### src/rtl/pwm_generator_pkg.sv
// Shared configuration for the PWM generator slice.
//   DEFAULT_N_BITS : default width of the duty word and of the period counter.
//                    The PWM period is 2**N_bits clock cycles.
package pwm_generator_pkg;

  localparam int DEFAULT_N_BITS = 8;

endpackage : pwm_generator_pkg

### src/rtl/pwm_generator_if.sv
// Duty-in / PWM-out bundle of the PWM generator.
//   duty    : duty-cycle word, unsigned, 0 .. 2**N_bits-1 (driven by the sample path)
//   PWM_out : registered PWM output (driven by the generator)
// Modports:
//   master : the upstream duty source, which also observes PWM_out
//   slave  : the PWM generator
interface pwm_generator_if
  import pwm_generator_pkg::*;
#(
  parameter int N_bits = DEFAULT_N_BITS
);

  logic [N_bits-1:0] duty;
  logic              PWM_out;

  modport master (output duty, input  PWM_out);
  modport slave  (input  duty, output PWM_out);

endinterface : pwm_generator_if

### src/rtl/pwm_counter.sv
// Free-running period counter of the PWM generator.
//   clk : system clock, counts on the rising edge
//   rst : asynchronous, active-low reset; forces cnt to 0 at once
//   cnt : current position within the PWM period, 0 .. 2**N_bits-1
// The counter wraps from all-ones to zero with no idle cycle, so every
// period is exactly 2**N_bits cycles long.
module pwm_counter
  import pwm_generator_pkg::*;
#(
  parameter int N_bits = DEFAULT_N_BITS
) (
  input  logic              clk,
  input  logic              rst,
  output logic [N_bits-1:0] cnt
);

  // NOTE: rst sits in the sensitivity list so the clear happens the moment
  // rst falls, without waiting for a clock edge.
  always_ff @(posedge clk or negedge rst) begin
    if (!rst) begin
      cnt <= '0;
    end else begin
      // NOTE: non-blocking assignment for every flop, so all registers sample
      // their inputs from the same (pre-edge) values.
      cnt <= cnt + N_bits'(1);   // natural modulo-2**N_bits wrap
    end
  end

endmodule : pwm_counter

### src/rtl/pwm_generator.sv
// Single-channel pulse-width modulator.
//   clk : system clock; all state changes on the rising edge
//   rst : asynchronous, active-low reset; counter and PWM_out cleared at once
//   bus : pwm_generator_if.slave
//           duty    (in)  duty-cycle word, sampled every cycle
//           PWM_out (out) registered output, high for 'duty' of every
//                         2**N_bits cycles
// The comparison uses the counter value before its increment, so after reset
// release the k-th rising edge yields (k mod 2**N_bits) < duty. duty has no
// shadow register: a change is seen at the very next edge, even mid-period,
// so glitch-free periods rely on the source updating duty at cnt = 0.
// duty = 0 gives a constant low; 100 % duty is not reachable (all-ones duty
// still leaves one low cycle per period).
module pwm_generator
  import pwm_generator_pkg::*;
#(
  parameter int N_bits = DEFAULT_N_BITS
) (
  input  logic            clk,
  input  logic            rst,
  pwm_generator_if.slave  bus
);

  logic [N_bits-1:0] cnt;

  pwm_counter #(
    .N_bits (N_bits)
  ) u_counter (
    .clk (clk),
    .rst (rst),
    .cnt (cnt)
  );

  // Unsigned N_bits-wide compare against the live duty word.
  always_ff @(posedge clk or negedge rst) begin
    if (!rst) begin
      bus.PWM_out <= 1'b0;
    end else begin
      bus.PWM_out <= (cnt < bus.duty);
    end
  end

endmodule : pwm_generator

### src/flat_wrapper.sv
// flat-port wrapper written by rule: the top's interface ports become plain ports
module pwm_generator_flat import pwm_generator_pkg::*;
#(
  parameter int N_bits = DEFAULT_N_BITS
)
  (clk, rst, bus_duty, bus_PWM_out);
  pwm_generator_if #(.N_bits(N_bits)) bus_i ();
  input  logic clk;
  input  logic rst;
  input wire logic [$bits(bus_i.duty)-1:0] bus_duty;
  output wire logic [$bits(bus_i.PWM_out)-1:0] bus_PWM_out;
  assign bus_i.duty = bus_duty;
  assign bus_PWM_out = bus_i.PWM_out;
  pwm_generator #(.N_bits(N_bits)) u_core (.clk(clk), .rst(rst), .bus(bus_i));
endmodule
### config.mk
export PLATFORM = asap7
export DESIGN_NAME = pwm_generator_flat
export DESIGN_NICKNAME = d
export VERILOG_FILES = /design/src/rtl/pwm_generator_pkg.sv /design/src/rtl/pwm_generator_if.sv /design/src/rtl/pwm_counter.sv /design/src/rtl/pwm_generator.sv /design/src/flat_wrapper.sv
export SDC_FILE = /design/constraint.sdc
export NUM_CORES = 1
export LEC_CHECK = 0
export BUFFER_PORTS_ARGS = -buffer_cell BUFx2_ASAP7_75t_R
export CAP_MARGIN = 20
export CELL_PAD_IN_SITES_DETAIL_PLACEMENT = 1
export CELL_PAD_IN_SITES_GLOBAL_PLACEMENT = 1
export CORE_AREA = 1 1 5.1 5.3
export CORNER = BC
export DETAILED_ROUTE_END_ITERATION = 16
export DIE_AREA = 0 0 6.1 6.3
export PLACE_DENSITY = 0.72
export SYNTH_ARGS = -nofsm -noshare
export SYNTH_HDL_FRONTEND = slang
export SYNTH_SLANG_ARGS = --single-unit
### constraint.sdc
# times in ps, capacitances in fF
create_clock -name clk -period 460 [get_ports clk]
set_input_delay 46 -clock clk [delete_from_list [all_inputs] [get_ports clk]]
set_output_delay 46 -clock clk [all_outputs]
set_load 10 [all_outputs]
### asap7_excerpts/config.mk
# Some lines of asap7/config.mk
# A value set with ?= is a default, which the design's own settings replace.
export DONT_USE_CELLS          = *x1p*_ASAP7* *xp*_ASAP7*
export DONT_USE_CELLS          += SDF* ICG*
export IO_PLACER_H             ?= M4
export IO_PLACER_V             ?= M5
export MIN_ROUTING_LAYER       ?= M2
export MIN_CLK_ROUTING_LAYER   ?= M4
export MAX_ROUTING_LAYER       ?= M7
### asap7_excerpts/tech.lef
# Some lines of asap7/lef/asap7_tech_1x_201209.lef
LAYER M1
  TYPE ROUTING ;
  DIRECTION VERTICAL ;
  PITCH 0.036 ;
  WIDTH 0.018 ;
END M1
LAYER M2
  TYPE ROUTING ;
  DIRECTION HORIZONTAL ;
  WIDTH 0.018 ;
  PITCH 0.045 0.036 ;
END M2
LAYER M3
  TYPE ROUTING ;
  DIRECTION VERTICAL ;
  PITCH 0.036 ;
  WIDTH 0.018 ;
END M3
LAYER M4
  TYPE ROUTING ;
  DIRECTION HORIZONTAL ;
  PITCH 0.048 ;
  WIDTH 0.024 ;
END M4
LAYER M5
  TYPE ROUTING ;
  DIRECTION VERTICAL ;
  PITCH 0.048 ;
  WIDTH 0.024 ;
END M5
LAYER M6
  TYPE ROUTING ;
  DIRECTION HORIZONTAL ;
  PITCH 0.064 ;
  WIDTH 0.032 ;
END M6
LAYER M7
  TYPE ROUTING ;
  DIRECTION VERTICAL ;
  PITCH 0.064 ;
  WIDTH 0.032 ;
  TYPE ROUTING ;
  DIRECTION VERTICAL ;
END M7
# Some lines of asap7/lef/asap7sc7p5t_28_R_1x_220121a.lef
SITE asap7sc7p5t
  CLASS CORE ;
  SIZE 0.054 BY 0.270 ;
END asap7sc7p5t
### asap7_excerpts/setRC.tcl
# Some lines of asap7/setRC.tcl
# kohm/um and fF/um, for estimates until the routed wires are extracted.
set_layer_rc -layer M2 -resistance 4.62311E-02 -capacitance 1.84542E-01
set_layer_rc -layer M3 -resistance 3.63251E-02 -capacitance 1.53955E-01
set_layer_rc -layer M4 -resistance 2.03083E-02 -capacitance 1.89434E-01
set_layer_rc -layer M5 -resistance 1.93005E-02 -capacitance 1.71593E-01
set_layer_rc -layer M6 -resistance 1.18619E-02 -capacitance 1.76146E-01
set_layer_rc -layer M7 -resistance 1.25311E-02 -capacitance 1.47030E-01
set_wire_rc -signal -resistance 3.23151E-02 -capacitance 1.73323E-01
set_wire_rc -clock -resistance 5.13971E-02 -capacitance 1.44549E-01
### asap7_excerpts/cells.lib
/* Excerpt of the cell library that the flow read, with its values unchanged. It holds, for a
   selection of cell families, the type with the most total area after synthesis of the first run.
   It also covers part of the worst setup path after synthesis of the first run. Delay tables are
   given for some arcs of that path. All files have the units and conditions of the first.
   Everything else is left out. */
/* asap7/lib/NLDM/asap7sc7p5t_OA_RVT_FF_nldm_211120.lib.gz */
library (asap7sc7p5t_OA_RVT_FF_nldm_211120) {
  delay_model : table_lookup;
  capacitive_load_unit (1,ff);
  leakage_power_unit : "1pW";
  time_unit : "1ps";
  voltage_unit : "1V";
  nom_temperature : 0;
  nom_voltage : 0.77;
  operating_conditions (PVT_0P77V_0C) {
    process : 1;
    temperature : 0;
    voltage : 0.77;
  }
  cell (OA222x2_ASAP7_75t_R) {
    area : 0.17496;
    leakage_power () {
      value : 140.729;
    }
    pin (Y) {
      direction : output;
      function : "(A1 * B1 * C1) + (A1 * B1 * C2) + (A1 * B2 * C1) + (A1 * B2 * C2) + (A2 * B1 * C1) + (A2 * B1 * C2) + (A2 * B2 * C1) + (A2 * B2 * C2)";
    }
    pin (A1) {
      direction : input;
      capacitance : 0.652848;
    }
    pin (A2) {
      direction : input;
      capacitance : 0.609361;
    }
    pin (B1) {
      direction : input;
      capacitance : 0.608128;
    }
    pin (B2) {
      direction : input;
      capacitance : 0.56258;
    }
    pin (C1) {
      direction : input;
      capacitance : 0.611638;
    }
    pin (C2) {
      direction : input;
      capacitance : 0.578249;
    }
  }
}
/* asap7/lib/NLDM/asap7sc7p5t_SIMPLE_RVT_FF_nldm_211120.lib.gz */
library (asap7sc7p5t_SIMPLE_RVT_FF_nldm_250407) {
  lu_table_template (delay_template_7x7) {
    variable_1 : input_net_transition;
    variable_2 : total_output_net_capacitance;
  }
  cell (AND2x2_ASAP7_75t_R) {
    area : 0.08748;
    cell_leakage_power : 91.3895;
    leakage_power () {
      value : 91.3895;
    }
    pin (Y) {
      direction : output;
      function : "(A * B)";
    }
    pin (A) {
      direction : input;
      capacitance : 0.565527;
    }
    pin (B) {
      direction : input;
      capacitance : 0.577011;
    }
  }
  cell (OR3x1_ASAP7_75t_R) {
    area : 0.08748;
    pin (Y) {
      direction : output;
      function : "(A) + (B) + (C)";
      timing () {
        related_pin : "C";
        timing_sense : positive_unate;
        timing_type : combinational;
        cell_fall (delay_template_7x7) {
          index_1 ("5, 10, 20, 40, 80, 160, 320");
          index_2 ("0.72, 1.44, 2.88, 5.76, 11.52, 23.04, 46.08");
          values ( \
            "19.7481, 22.3152, 26.5745, 33.9556, 47.627, 74.3527, 127.546", \
            "20.6325, 23.1986, 27.4568, 34.8433, 48.5186, 75.2448, 128.466", \
            "22.3352, 24.8895, 29.1497, 36.5426, 50.231, 76.9363, 130.167", \
            "24.8863, 27.5249, 31.9081, 39.4055, 53.1461, 79.8719, 133.097", \
            "28.8688, 31.6153, 36.1276, 43.787, 57.6517, 84.5071, 137.781", \
            "35.5537, 38.5003, 43.2339, 51.0964, 65.1403, 92.0723, 145.468", \
            "46.9844, 50.262, 55.4162, 63.687, 78.1133, 105.19, 158.615" \
          );
        }
      }
    }
    pin (A) {
      direction : input;
      capacitance : 0.653695;
    }
    pin (B) {
      direction : input;
      capacitance : 0.613187;
    }
    pin (C) {
      direction : input;
      capacitance : 0.646268;
    }
  }
  cell (XNOR2x1_ASAP7_75t_R) {
    area : 0.17496;
    pin (Y) {
      direction : output;
      function : "(A * B) + (!A * !B)";
      timing () {
        related_pin : "B";
        timing_sense : non_unate;
        timing_type : combinational;
        cell_rise (delay_template_7x7) {
          index_1 ("5, 10, 20, 40, 80, 160, 320");
          index_2 ("0.72, 1.44, 2.88, 5.76, 11.52, 23.04, 46.08");
          values ( \
            "7.48955, 9.42992, 13.1912, 20.5606, 35.1665, 64.327, 122.584", \
            "8.69749, 10.626, 14.3929, 21.7887, 36.4105, 65.5635, 123.844", \
            "10.4827, 12.7339, 16.782, 24.187, 38.8596, 68.0303, 126.346", \
            "13.1471, 15.8437, 20.5617, 28.8471, 43.7112, 72.9112, 131.223", \
            "17.0647, 20.4156, 26.1903, 36.0884, 52.9014, 82.6742, 141.003", \
            "23.2177, 27.3522, 34.4944, 46.808, 66.8938, 101.004, 160.736", \
            "32.6497, 38.0876, 47.2901, 62.5635, 87.5743, 128.546, 197.043" \
          );
        }
      }
    }
    pin (A) {
      direction : input;
      capacitance : 1.68122;
    }
    pin (B) {
      direction : input;
      capacitance : 1.69924;
    }
  }
  cell (XOR2x2_ASAP7_75t_R) {
    area : 0.16038;
    cell_leakage_power : 157.72;
    leakage_power () {
      value : 157.72;
    }
    pin (Y) {
      direction : output;
      function : "(A * !B) + (!A * B)";
    }
    pin (A) {
      direction : input;
      capacitance : 0.995826;
    }
    pin (B) {
      direction : input;
      capacitance : 1.08174;
    }
  }
}
/* asap7/lib/NLDM/asap7sc7p5t_SEQ_RVT_FF_nldm_220123.lib */
library (asap7sc7p5t_SEQ_RVT_FF_nldm_220123) {
  lu_table_template (delay_template_7x7) {
    variable_1 : input_net_transition;
    variable_2 : total_output_net_capacitance;
  }
  cell (DFFASRHQNx1_ASAP7_75t_R) {
    area : 0.37908;
    leakage_power () {
      value : 190.671;
    }
    pin (QN) {
      direction : output;
      function : "IQN";
      timing () {
        related_pin : "CLK";
        timing_sense : non_unate;
        timing_type : rising_edge;
        cell_fall (delay_template_7x7) {
          index_1 ("5, 10, 20, 40, 80, 160, 320");
          index_2 ("0.72, 1.44, 2.88, 5.76, 11.52, 23.04, 46.08");
          values ( \
            "36.5224, 40.4407, 46.7566, 56.3899, 71.9257, 99.6584, 153.253", \
            "38.0546, 41.9779, 48.2945, 57.9249, 73.4601, 101.169, 154.744", \
            "40.8568, 44.7739, 51.0991, 60.73, 76.2625, 103.966, 157.508", \
            "45.0069, 48.9207, 55.2367, 64.8754, 80.4174, 108.155, 161.747", \
            "50.5199, 54.4289, 60.7485, 70.3828, 85.9414, 113.695, 167.257", \
            "57.7569, 61.6462, 67.9493, 77.5765, 93.1119, 120.851, 174.49", \
            "66.8251, 70.6945, 76.9778, 86.5942, 102.135, 129.85, 183.41" \
          );
        }
      }
    }
    pin (CLK) {
      direction : input;
      capacitance : 0.503152;
    }
    pin (D) {
      direction : input;
      capacitance : 0.623429;
    }
    pin (RESETN) {
      direction : input;
      capacitance : 0.802909;
    }
    pin (SETN) {
      direction : input;
      capacitance : 1.16446;
    }
    ff (IQN,IQNN) {
      clear : "!SETN";
      clocked_on : "CLK";
      next_state : "!D";
      preset : "!RESETN";
    }
  }
}
* Word level (Yosys, flattened, before mapping)
Index checks and enable logic that the tools add are counted.
** Operators by class
- Add/sub/neg operators :: 1
- $lt $le $gt $ge :: 1
** Operator list (count)
- adder 8 x 1 -> 8 bit, second input constant :: 1
- less-than comparator 8 bit :: 1
** Storage, ports and cells
- Register bits :: 9
- Bits of input ports :: 10
- Output and inout port bits :: 1
- Logic and storage cells :: 4

* Depth between registers and ports, before layout
Gate-level depths: netlist of the first run.
- Depth in word-level cells :: 1
- Depth in mapped cells :: 4
- Mapped depth without buffers :: 4

* Cells and area by module
A second synthesis of the first run with hierarchy kept.
** Unflattened totals
- Cells, all modules :: 62
- Area total of the unflattened synthesis :: 8.763 µm²
** Modules (own cells, without submodules)
- pwm_counter :: instances 1, cells an instance 30, area an instance 5.045 µm², sequential area each 3.033 µm²
- pwm_generator :: instances 1, cells an instance 32, area an instance 3.718 µm², sequential area each 0.379 µm²

* Worst setup path before layout of the first run
OpenSTA, ideal clock, no wires.
- Path type :: reg2reg
- From :: register u_core.u_counter.cnt[2]
- To :: register u_core.u_counter.cnt[7]
- Library setup time :: 15.2 ps
- Data arrival time :: 142.9 ps
- Data required time :: 444.8 ps
- Setup slack :: 301.9 ps
- Cell stages (with the launch flop) :: 5
- Path buffers :: 0
- Period minus slack after synthesis :: 158.1 ps
- Path through :: DFFASRHQNx1 -> OR4x1 -> OR2x2 -> OR3x1 -> XNOR2x1
** Between the ends
- Cells in the longest elaborated chain, start to end :: 1
** RTL lines
- start: declaration :: line pwm_counter.sv:14 : output logic [N_bits-1:0] cnt
- start signal: assignment :: line pwm_counter.sv:25 : cnt <= cnt + N_bits'(1);
- adder 8 x 1 -> 8 bit :: line pwm_counter.sv:25
Every way passes these cells.

* Final worst setup path of the first run
Ends and elaborated chain as after synthesis.

* Use of the excerpt's cells after synthesis of the first run
** Instances and area
- DFFASRHQNx1 :: count 9, total area 3.412 µm²
- XOR2x2 :: count 4, total area 0.642 µm²
- OA222x2 :: count 2, total area 0.350 µm²
- AND2x2 :: count 2, total area 0.175 µm²
- OR3x1 :: count 2, total area 0.175 µm²
- XNOR2x1 :: count 1, total area 0.175 µm²
- types not in the excerpt (14) :: count 18, total area 1.808 µm²
- total :: count 38, total area 6.736 µm²

* Cell delays on the worst setup path before layout of the first run
OpenSTA, ideal clock, no wires.
** Start of the path
- Path type :: reg2reg
- Launch clock arrival :: 0.0 ps
** Arcs
- DFFASRHQNx1 :: arc CLK -> QN, transitions rise -> fall, slew at the input 0.0 ps, output load 4.96 fF, arc delay 52.2 ps, output arrival 52.2 ps
- OR4x1 :: arc B -> Y, transitions fall -> fall, slew at the input 36.7 ps, output load 1.65 fF, arc delay 33.7 ps, output arrival 85.9 ps
- OR2x2 :: arc B -> Y, transitions fall -> fall, slew at the input 15.2 ps, output load 2.80 fF, arc delay 21.6 ps, output arrival 107.5 ps
- OR3x1 :: arc C -> Y, transitions fall -> fall, slew at the input 11.7 ps, output load 2.25 fF, arc delay 25.9 ps, output arrival 133.4 ps
- XNOR2x1 :: arc B -> Y, transitions fall -> rise, slew at the input 16.5 ps, output load 0.62 fF, arc delay 9.6 ps, output arrival 142.9 ps
** At the end point
- Data arrival time :: 142.9 ps
- Data required time :: 444.8 ps
- Setup slack :: 301.9 ps

==> reports/results.ini, run 1 <==
[power]
leakage_nw=4.194
power.total_w=0.00004792
ir_worst_vdd_mv=1.377
power_density_mw_per_mm2=5336

[global_routing]
gr-usage-m4_pct=2.179
top_usage_layer=M2
globalRoutem3Util_pct=6.347
grt_usage_pct=3.862
grt_max_degree=10
grt-ovfl-total=0
m2_usage_pct=8.891
grt_pass1_wl_um=181
grt_pass1_vias=428

[critical_path]
crit_chain=OR4x1 -> OR2x2 -> OR3x1 -> XNOR2x1
reg2reg_depth=4
r2r-end=u_core.u_counter.cnt[7]$_DFF_PN0_
critPathBufInv=0
crit_cells=4
cp_top_family=simple AND/OR/NAND/NOR gates
slowest_stage=DFFASRHQNx1
crit_type=reg2reg
cp-end-kind=flip-flop
setup.worst_path.start=u_core.u_counter.cnt[2]$_DFF_PN0_
reg2reg_setup_slack_ps=293
startpoint_type=flip-flop
arrival_ps=181
cp.required_ps=474
crit_fanout=6
critPathCapture=u_core.u_counter.cnt[7]$_DFF_PN0_
cpPeakStageDelay_ps=58
worstReg2RegStart=u_core.u_counter.cnt[2]$_DFF_PN0_

[timing]
setup-tns-final_ps=0
finalSetupViolCount=0
slew_viol_final=0
relSlewSlack_pct=86.37
setup_slack_ps=293.0
finalCritPeriodShare_pct=36.30
hold_violations=0
rsz0062_at_grt=false
worst_pin_slew_ps=43.61
skew_ps=1.690
timing.final.crit_period_ps=167.0
max_freq_mhz=5988

[cts]
postCtsResizedCells=0
path_clk_slew_ps=13
clock_path_buffers=2
cts_inserted_buffers=3
cts_root_buffer=BUFx2
cts_tree=built
clock_latency_ps=28
cts_setup_buffers=0
ctsHoldBuffers=0
clock_sinks=9
h-tree-depth=1

[yosys]
synth_compound_area_share_pct=19.70
ys_seq_area_share_pct=50.65
synth-simple-area-share_pct=10.61
syn_inst=38
syn_area_um2=6.736
ys_ff_latch=9
ys_types=20
ys_warn_count=1
synth_comb_area_leader=compound AO/OA/AOI/OAI gates
synthXorXnorAreaFrac_pct=14.50
synth_fa_ha_area_share_pct=1.948
synth.largest_area_cell=DFFASRHQNx1
synth_area_leaders=DFFASRHQNx1 (51%), XOR2x2 (9.5%), OA222x2 (5.2%)
synth_top_area_share_pct=50.65
avgSynthCellArea_um2=0.1773

[job]
maxCapViolCount=0

[cells_and_area]
final_layout_size_suffix_gt1_share_pct=48.33
n_antenna_cell=0
area_growth_pct=33.33
nets=71

[floorplanning]
ioPinCount=11
rows=15
die_h_um=6.300
coreArea_um2=16.40
die_w_um=6.100
initial_utilization_pct=41.07
die_area_um2=38.43

[place]
place_ws_ps=296.3
post-dp-hpwl_um=88.40
io_buffers=10
gp_congestion=0.4797

[detailed_routing]
wire_per_inst_um=1.189
first_pass_iters=2
drc_errors=0
drt_iter0_markers=13
avgViaCountPerCell=4.944
vias=445
drt-total-wl_um=107
ant_nets=0

[min_path]
hp-class=in2async

[outcome]
status=finished clean

## layer usage
layer,routed length [um],vias to the layer above
M5,5,0
M6,0,0
M2,45,252
M3,46,15
M4,10,7
M7,0,-
M1,-,171
## power breakdown
group | switching, W | internal, W
logic | 0.00000319 | 0.00000269
clock network | 0.00000979 | 0.0000115
registers | 0.0000000489 | 0.0000207
## stage by stage
step	cells	cell area, um2	util (%)	hold slack [ps]
4_1_cts	90	8.981	54.76	15.43
3_5_place_dp	86	8.690	52.98	50.47
2_1_floorplan	46	7.086	-	29.10
6_report	90	8.981	54.76	14.59
5_1_grt	90	8.981	54.76	14.51
3_3_place_gp	86	8.690	52.98	48.91
## registers in the layout, indices dropped and copies added (netlist names)
name	flops
u_core.bus.PWM_out	1
u_core.u_counter.cnt	8
## worst min-delay path by stage
stage | from | end | slack (ps) | cells past startpoint
after global placement | u_core.u_counter.cnt[0]$_DFF_PN0_ | u_core.u_counter.cnt[0]$_DFF_PN0_ | 49 | 0
final | rst | u_core.u_counter.cnt[3]$_DFF_PN0_ | 15 | 1
after global routing | rst | u_core.u_counter.cnt[3]$_DFF_PN0_ | 15 | 1
after CTS | rst | u_core.u_counter.cnt[3]$_DFF_PN0_ | 15 | 1
after floorplan | rst | u_core.bus.PWM_out$_DFF_PN0_ | 29 | 0
after detailed placement | u_core.u_counter.cnt[0]$_DFF_PN0_ | u_core.u_counter.cnt[0]$_DFF_PN0_ | 50 | 0
## kinds of logic (layout without fill, tap and decap cells)
group	after synthesis	after routing
xor+xnor	6	6
buf+inv	3	17
fa+ha+maj	1	1
other cells	1	9
simple gates	8	8
flops	9	9
compound gates	10	10
## cells in the mapped netlist
cell	n
AND2x2	2
AO21x1	1
AO221x1	1
AO222x2	1
AO32x1	1
DFFASRHQNx1	9
INVx1	3
MAJx2	1
NOR2x1	1
OA211x2	1
OA21x2	1
OA222x2	2
OAI21x1	2
OR2x2	2
OR3x1	2
OR4x1	1
TIEHIx1	1
XNOR2x1	1
XNOR2x2	1
XOR2x2	4
## cell usage in the layout, fill, tap and decap left out, types with 2 or more instances in the layout
master	n
XOR2x2	4
OAI21x1	2
AND2x2	2
OR2x2	2
TIEHIx1	9
INVx1	3
OA222x2	2
DFFASRHQNx1	9
OR3x1	2
BUFx2	14
## cell type report
cell class	count	area (um2)
clock buffers	4	0.2916
fillers	121	7.421
inverters	3	0.1312
multi-input cells	25	3.149
flip-flops and latches	9	3.412
well taps	30	0.8748
tie cells	9	0.3937
repair buffers	10	0.7290
No activity file was read; power rests on OpenSTA's default activity.
==> inputs of run 2 (changes only) <==
Settings changed: ABC_AREA set to 1, CORE_AREA 1 1 5.1 5.3 to unset, CORE_MARGIN set to 1, CORE_UTILIZATION set to 44, DIE_AREA 0 0 6.1 6.3 to unset, PLACE_DENSITY 0.72 to 0.75.
Clock period 460 ps to 170 ps, I/O delays scaled along.
==> reports/results.ini, run 2 <==
[outcome]
status=finished clean

[global_routing]
grt_pass1_vias=558
top_usage_layer=M3
globalRoutem3Util_pct=9.336
m2_usage_pct=8.464
grt_max_degree=10
grt_pass1_wl_um=233
grt-ovfl-total=0
grt_usage_pct=4.601
gr-usage-m4_pct=1.515

[critical_path]
slowest_stage=DFFASRHQNx1
crit_fanout=4
critPathBufInv=0
crit_cells=4
arrival_ps=168
cp-end-kind=flip-flop
reg2reg_depth=4
cpPeakStageDelay_ps=55
crit_type=reg2reg
crit_chain=NOR2x2 -> NAND3x2 -> NOR3x1 -> XOR2x2
cp.required_ps=186
startpoint_type=flip-flop
worstReg2RegStart=u_core.u_counter.cnt[0]$_DFF_PN0_
cp_top_family=flip-flops
r2r-end=u_core.u_counter.cnt[6]$_DFF_PN0_
reg2reg_setup_slack_ps=18

[place]
post-dp-hpwl_um=107.7
gp_congestion=0.4665
io_buffers=10
placed_area_um2=10.61

[timing]
hold_violations=0
relSlewSlack_pct=83.23
slew_viol_final=0
timing.final.crit_period_ps=152.2
finalCritPeriodShare_pct=89.53
rsz0062_at_grt=false
max_freq_mhz=6570
skew_ps=1.273
worst_pin_slew_ps=53.67
setup-tns-final_ps=0
finalSetupViolCount=0

[cells_and_area]
multi_input_area_um2=4.768
stdcell_area_um2=11.05
n_antenna_cell=0
nets=89
final_util_pct=58.49
largest_reg_flops=8
fillers=137
reg_top3=u_core.u_counter.cnt: 8 flops, u_core.bus.PWM_out: 1 flops
final-seq-area_um2=3.412
mostFrequentLayoutCells=BUFx2 (16), XOR2x2 (9), DFFASRHQNx1 (9), TIEHIx1 (9)
final_layout_size_suffix_gt1_share_pct=51.28
top_register=u_core.u_counter.cnt
area_growth_pct=28.48
final_common_cell=BUFx2

[cts]
clock_path_buffers=2
cts_root_buffer=BUFx2
postCtsResizedCells=0
path_clk_slew_ps=14
clock_latency_ps=29
h-tree-depth=1
cts_tree=built
cts_inserted_buffers=3
clock_sinks=9

[floorplanning]
die_area_um2=41.23
die_w_um=6.421
rows=16
ioPinCount=11
coreArea_um2=18.90
initial_utilization_pct=45.52
die_h_um=6.421

[detailed_routing]
ant_nets=0
drt_iter0_markers=9
drc_errors=0
first_pass_iters=2
avgViaCountPerCell=4.645
wire_per_inst_um=1.191
vias=511
drt-total-wl_um=131

[yosys]
ys_types=20
syn_area_um2=8.602
ys_ff_latch=9
ys_warn_count=1
synthArstFlopShare_pct=100.0
synth_top_area_share_pct=39.66
ys.flop_type=DFFASRHQNx1
synth_area_leaders=DFFASRHQNx1 (40%), XOR2x2 (17%), MAJx2 (4.6%)
avgSynthCellArea_um2=0.1593
synth_comb_area_leader=simple AND/OR/NAND/NOR gates
synth.largest_area_cell=DFFASRHQNx1
synth_fa_ha_area_share_pct=4.576
syn_inst=54
synth_commonest_cells=DFFASRHQNx1 (9), XOR2x2 (9), AND2x2 (4), INVx1 (4), NOR2x1 (4)
synth-simple-area-share_pct=26.61
ys_seq_area_share_pct=39.66
synth_compound_area_share_pct=7.458
synthXorXnorAreaFrac_pct=16.78

[power]
power_density_mw_per_mm2=12460
clock_power_share_pct=43.7
swShare_pct=29.65
ir_worst_vdd_mv=2.452
intPower_w=0.00009690
p_seq_share_pct=40.8
power.total_w=0.0001377
leakage_nw=6.054
power.switching_w=0.00004083
power.share.combinational_pct=15.5

[job]
maxCapViolCount=0

[min_path]
hp-class=in2async

[run 2: through the flow]
stage,setup slack [ps],std cells,hold WS [ps]
6_report,17.80,110,9.985
5_1_grt,12.49,110,10.18
4_1_cts,17.48,110,8.753
3_5_place_dp,19.18,104,21.87
3_3_place_gp,22.74,104,21.85
2_1_floorplan,25.86,62,0.09650
[run 2: worst max path at each step]
stage	from	end	slack, ps
after floorplan	u_core.u_counter.cnt[0]$_DFF_PN0_	u_core.u_counter.cnt[6]$_DFF_PN0_	26
after global placement	u_core.u_counter.cnt[0]$_DFF_PN0_	u_core.u_counter.cnt[6]$_DFF_PN0_	23
after detailed placement	u_core.u_counter.cnt[0]$_DFF_PN0_	u_core.u_counter.cnt[6]$_DFF_PN0_	19
after CTS	u_core.u_counter.cnt[0]$_DFF_PN0_	u_core.u_counter.cnt[6]$_DFF_PN0_	17
after global routing	u_core.u_counter.cnt[0]$_DFF_PN0_	u_core.u_counter.cnt[7]$_DFF_PN0_	12
final	u_core.u_counter.cnt[0]$_DFF_PN0_	u_core.u_counter.cnt[6]$_DFF_PN0_	18
[run 2: logic make-up (layout without fill, tap and decap cells)]
family / count (synthesis) / after routing
AND/OR/NAND/NOR: 20 / 20
XOR/XNOR: 9 / 9
flip-flops: 9 / 9
AO/OA/AOI/OAI: 6 / 6
buffers and inverters: 6 / 22
adder cells (fa/ha/maj): 3 / 3
other: 1 / 9
[run 2: final cells by class]
type | instances | share of cell area (%)
clock buffer | 4 | 2.639
multi-input combinational | 38 | 43.14
tie | 9 | 3.562
timing repair buffer | 12 | 7.916
sequential | 9 | 30.87
inverter | 6 | 3.430
tap | 32 | 8.443
[run 2: power groups by stage]
stage | sequential (W) | combinational [W] | clock, W
floorplan | 0.0000575 | 0.0000117 | 0
global placement | 0.0000575 | 0.0000202 | 0
detailed placement | 0.0000575 | 0.0000203 | 0
CTS | 0.0000561 | 0.0000213 | 0.0000606
global route | 0.0000561 | 0.0000224 | 0.0000633
finish | 0.0000561 | 0.0000214 | 0.0000602
[run 2: tightest hold or removal path, stage by stage]
cell	delay (ps)
BUFx2	10
BUFx2	12
BUFx2	22
[run 2: routing by layer]
metal | vias up | wire length (um)
M3 | 16 | 66
M6 | 0 | 0
M1 | 206 | -
M5 | 0 | 9
M7 | - | 0
M2 | 278 | 51
M4 | 11 | 3
[run 2: timing repair]
action,4_1_cts,5_1_grt
hold endpoints to repair,9,0
setup buffers,0,0
hold buffers,2,0
==> inputs of run 3 (changes only) <==
Clock period 170 ps to 160 ps, I/O delays scaled along.
==> reports/results.ini, run 3 (synthesized netlist as in run 2, its figures left out) <==
[outcome]
status=finished clean

[timing]
finalSetupViolCount=0
whs_ps=7.847
max_freq_mhz=6721
skew_ps=0.7255
finalCritPeriodShare_pct=92.99
relSlewSlack_pct=83.76
timing.final.crit_period_ps=148.8
setup-tns-final_ps=0
hold_violations=0
rsz0062_at_grt=false
slew_viol_final=0
worst_pin_slew_ps=51.96

[cts]
clock_latency_ps=28
clock_path_buffers=2
clock_sinks=9
cts_root_buffer=BUFx2
cts_inserted_buffers=3
h-tree-depth=1
postCtsResizedCells=0
path_clk_slew_ps=14
cts_tree=built

[global_routing]
grt_usage_pct=4.479
grt_max_degree=10
grt-ovfl-total=0
grt_pass1_vias=565
globalRoutem3Util_pct=8.796
gr-usage-m4_pct=1.313
top_usage_layer=M2
grt_pass1_wl_um=229
m2_usage_pct=8.856

[floorplanning]
ioPinCount=11
die_w_um=6.421
die_h_um=6.421
rows=16
coreArea_um2=18.90
die_area_um2=41.23
initial_utilization_pct=45.52

[cells_and_area]
stdcell_area_um2=11.23
final_layout_size_suffix_gt1_share_pct=52.50
multi_input_area_um2=4.768
largest_reg_flops=8
reg_top3=u_core.u_counter.cnt: 8 flops, u_core.bus.PWM_out: 1 flops
fillers=143
final_common_cell=BUFx2
area_growth_pct=30.51
final-seq-area_um2=3.412
n_antenna_cell=0
mostFrequentLayoutCells=BUFx2 (16), XOR2x2 (9), DFFASRHQNx1 (9), TIEHIx1 (9)
nets=91
stdcell_count=112
top_register=u_core.u_counter.cnt

[power]
power.share.combinational_pct=15.7
intPower_w=0.0001030
power.switching_w=0.00004215
power.total_w=0.0001451
power_density_mw_per_mm2=12930
swShare_pct=29.04
clock_power_share_pct=43.2
ir_worst_vdd_mv=3.870
leakage_nw=6.315
p_seq_share_pct=41.1

[place]
post-dp-hpwl_um=107.6
io_buffers=10
gp_congestion=0.4733
dp.cells=106
placed_area_um2=10.79

[critical_path]
worstReg2RegStart=u_core.u_counter.cnt[2]$_DFF_PN0_
reg2reg_setup_slack_ps=11
cp_top_family=flip-flops
crit_type=reg2reg
arrival_ps=164
crit_fanout=4
cpPeakStageDelay_ps=61
cp-end-kind=flip-flop
crit_chain=INVx8 -> NAND3x2 -> NOR3x1 -> XOR2x2
startpoint_type=flip-flop
slowest_stage=DFFASRHQNx1
critPathBufInv=1
reg2reg_depth=4
r2r-end=u_core.u_counter.cnt[6]$_DFF_PN0_
cp.required_ps=176

[detailed_routing]
wire_per_inst_um=1.134
drc_errors=0
drt-total-wl_um=127
ant_nets=0
vias=537
drt_iter0_markers=0
avgViaCountPerCell=4.795
first_pass_iters=1

[min_path]
hp-class=in2async

[job]
maxCapViolCount=0

[run 3: cell types whose count changed in the layout (fill, tap and decap cells not counted)]
cell	delta
BUFx3	+2
[run 3: stage by stage]
step / util [%] / setup slack (ps)
2_1_floorplan: - / 15.86
3_3_place_gp: 57.10 / 14.60
3_5_place_dp: 57.10 / 13.57
4_1_cts: 59.41 / 11.99
5_1_grt: 59.41 / 8.271
6_report: 59.41 / 11.22
[run 3: how the worst max path moves through the flow]
stage | start | endpoint | slack [ps] | cells past startpoint
after floorplan | u_core.u_counter.cnt[0]$_DFF_PN0_ | u_core.u_counter.cnt[6]$_DFF_PN0_ | 16 | 4
after global placement | u_core.u_counter.cnt[2]$_DFF_PN0_ | u_core.u_counter.cnt[6]$_DFF_PN0_ | 15 | 4
after detailed placement | u_core.u_counter.cnt[2]$_DFF_PN0_ | u_core.u_counter.cnt[6]$_DFF_PN0_ | 14 | 4
after CTS | u_core.u_counter.cnt[2]$_DFF_PN0_ | u_core.u_counter.cnt[6]$_DFF_PN0_ | 12 | 4
after global routing | u_core.u_counter.cnt[2]$_DFF_PN0_ | u_core.u_counter.cnt[7]$_DFF_PN0_ | 8 | 6
final | u_core.u_counter.cnt[2]$_DFF_PN0_ | u_core.u_counter.cnt[6]$_DFF_PN0_ | 11 | 4
[run 3: timing repair]
item                      CTS  global route
hold buffers                2             0
setup buffers               0             0
hold endpoints to repair    9             0
[run 3: power groups by stage]
stage | sequential (W) | clock [W] | combinational, W
floorplan | 0.0000611 | 0 | 0.0000124
global placement | 0.0000610 | 0 | 0.0000215
detailed placement | 0.0000610 | 0 | 0.0000218
CTS | 0.0000597 | 0.0000635 | 0.0000228
global route | 0.0000596 | 0.0000670 | 0.0000238
finish | 0.0000597 | 0.0000627 | 0.0000228
[run 3: area by class of cell]
type	count	area share [%]
multi-input cells	38	42.47
flip-flops and latches	9	30.39
repair buffers	14	9.351
well taps	32	8.312
tie cells	9	3.506
inverters	6	3.377
clock buffers	4	2.597
[run 3: worst reg2reg max path: stages, from the launching register on]
cell         delay [ps]
DFFASRHQNx1          61
INVx8                10
NAND3x2              20
NOR3x1               18
XOR2x2               28
[run 3: routing by layer]
metal | wire length (um) | up-vias
M1 | - | 211
M2 | 48 | 292
M3 | 63 | 26
M4 | 6 | 8
M5 | 8 | 0
M6 | 0 | 0
M7 | 0 | -
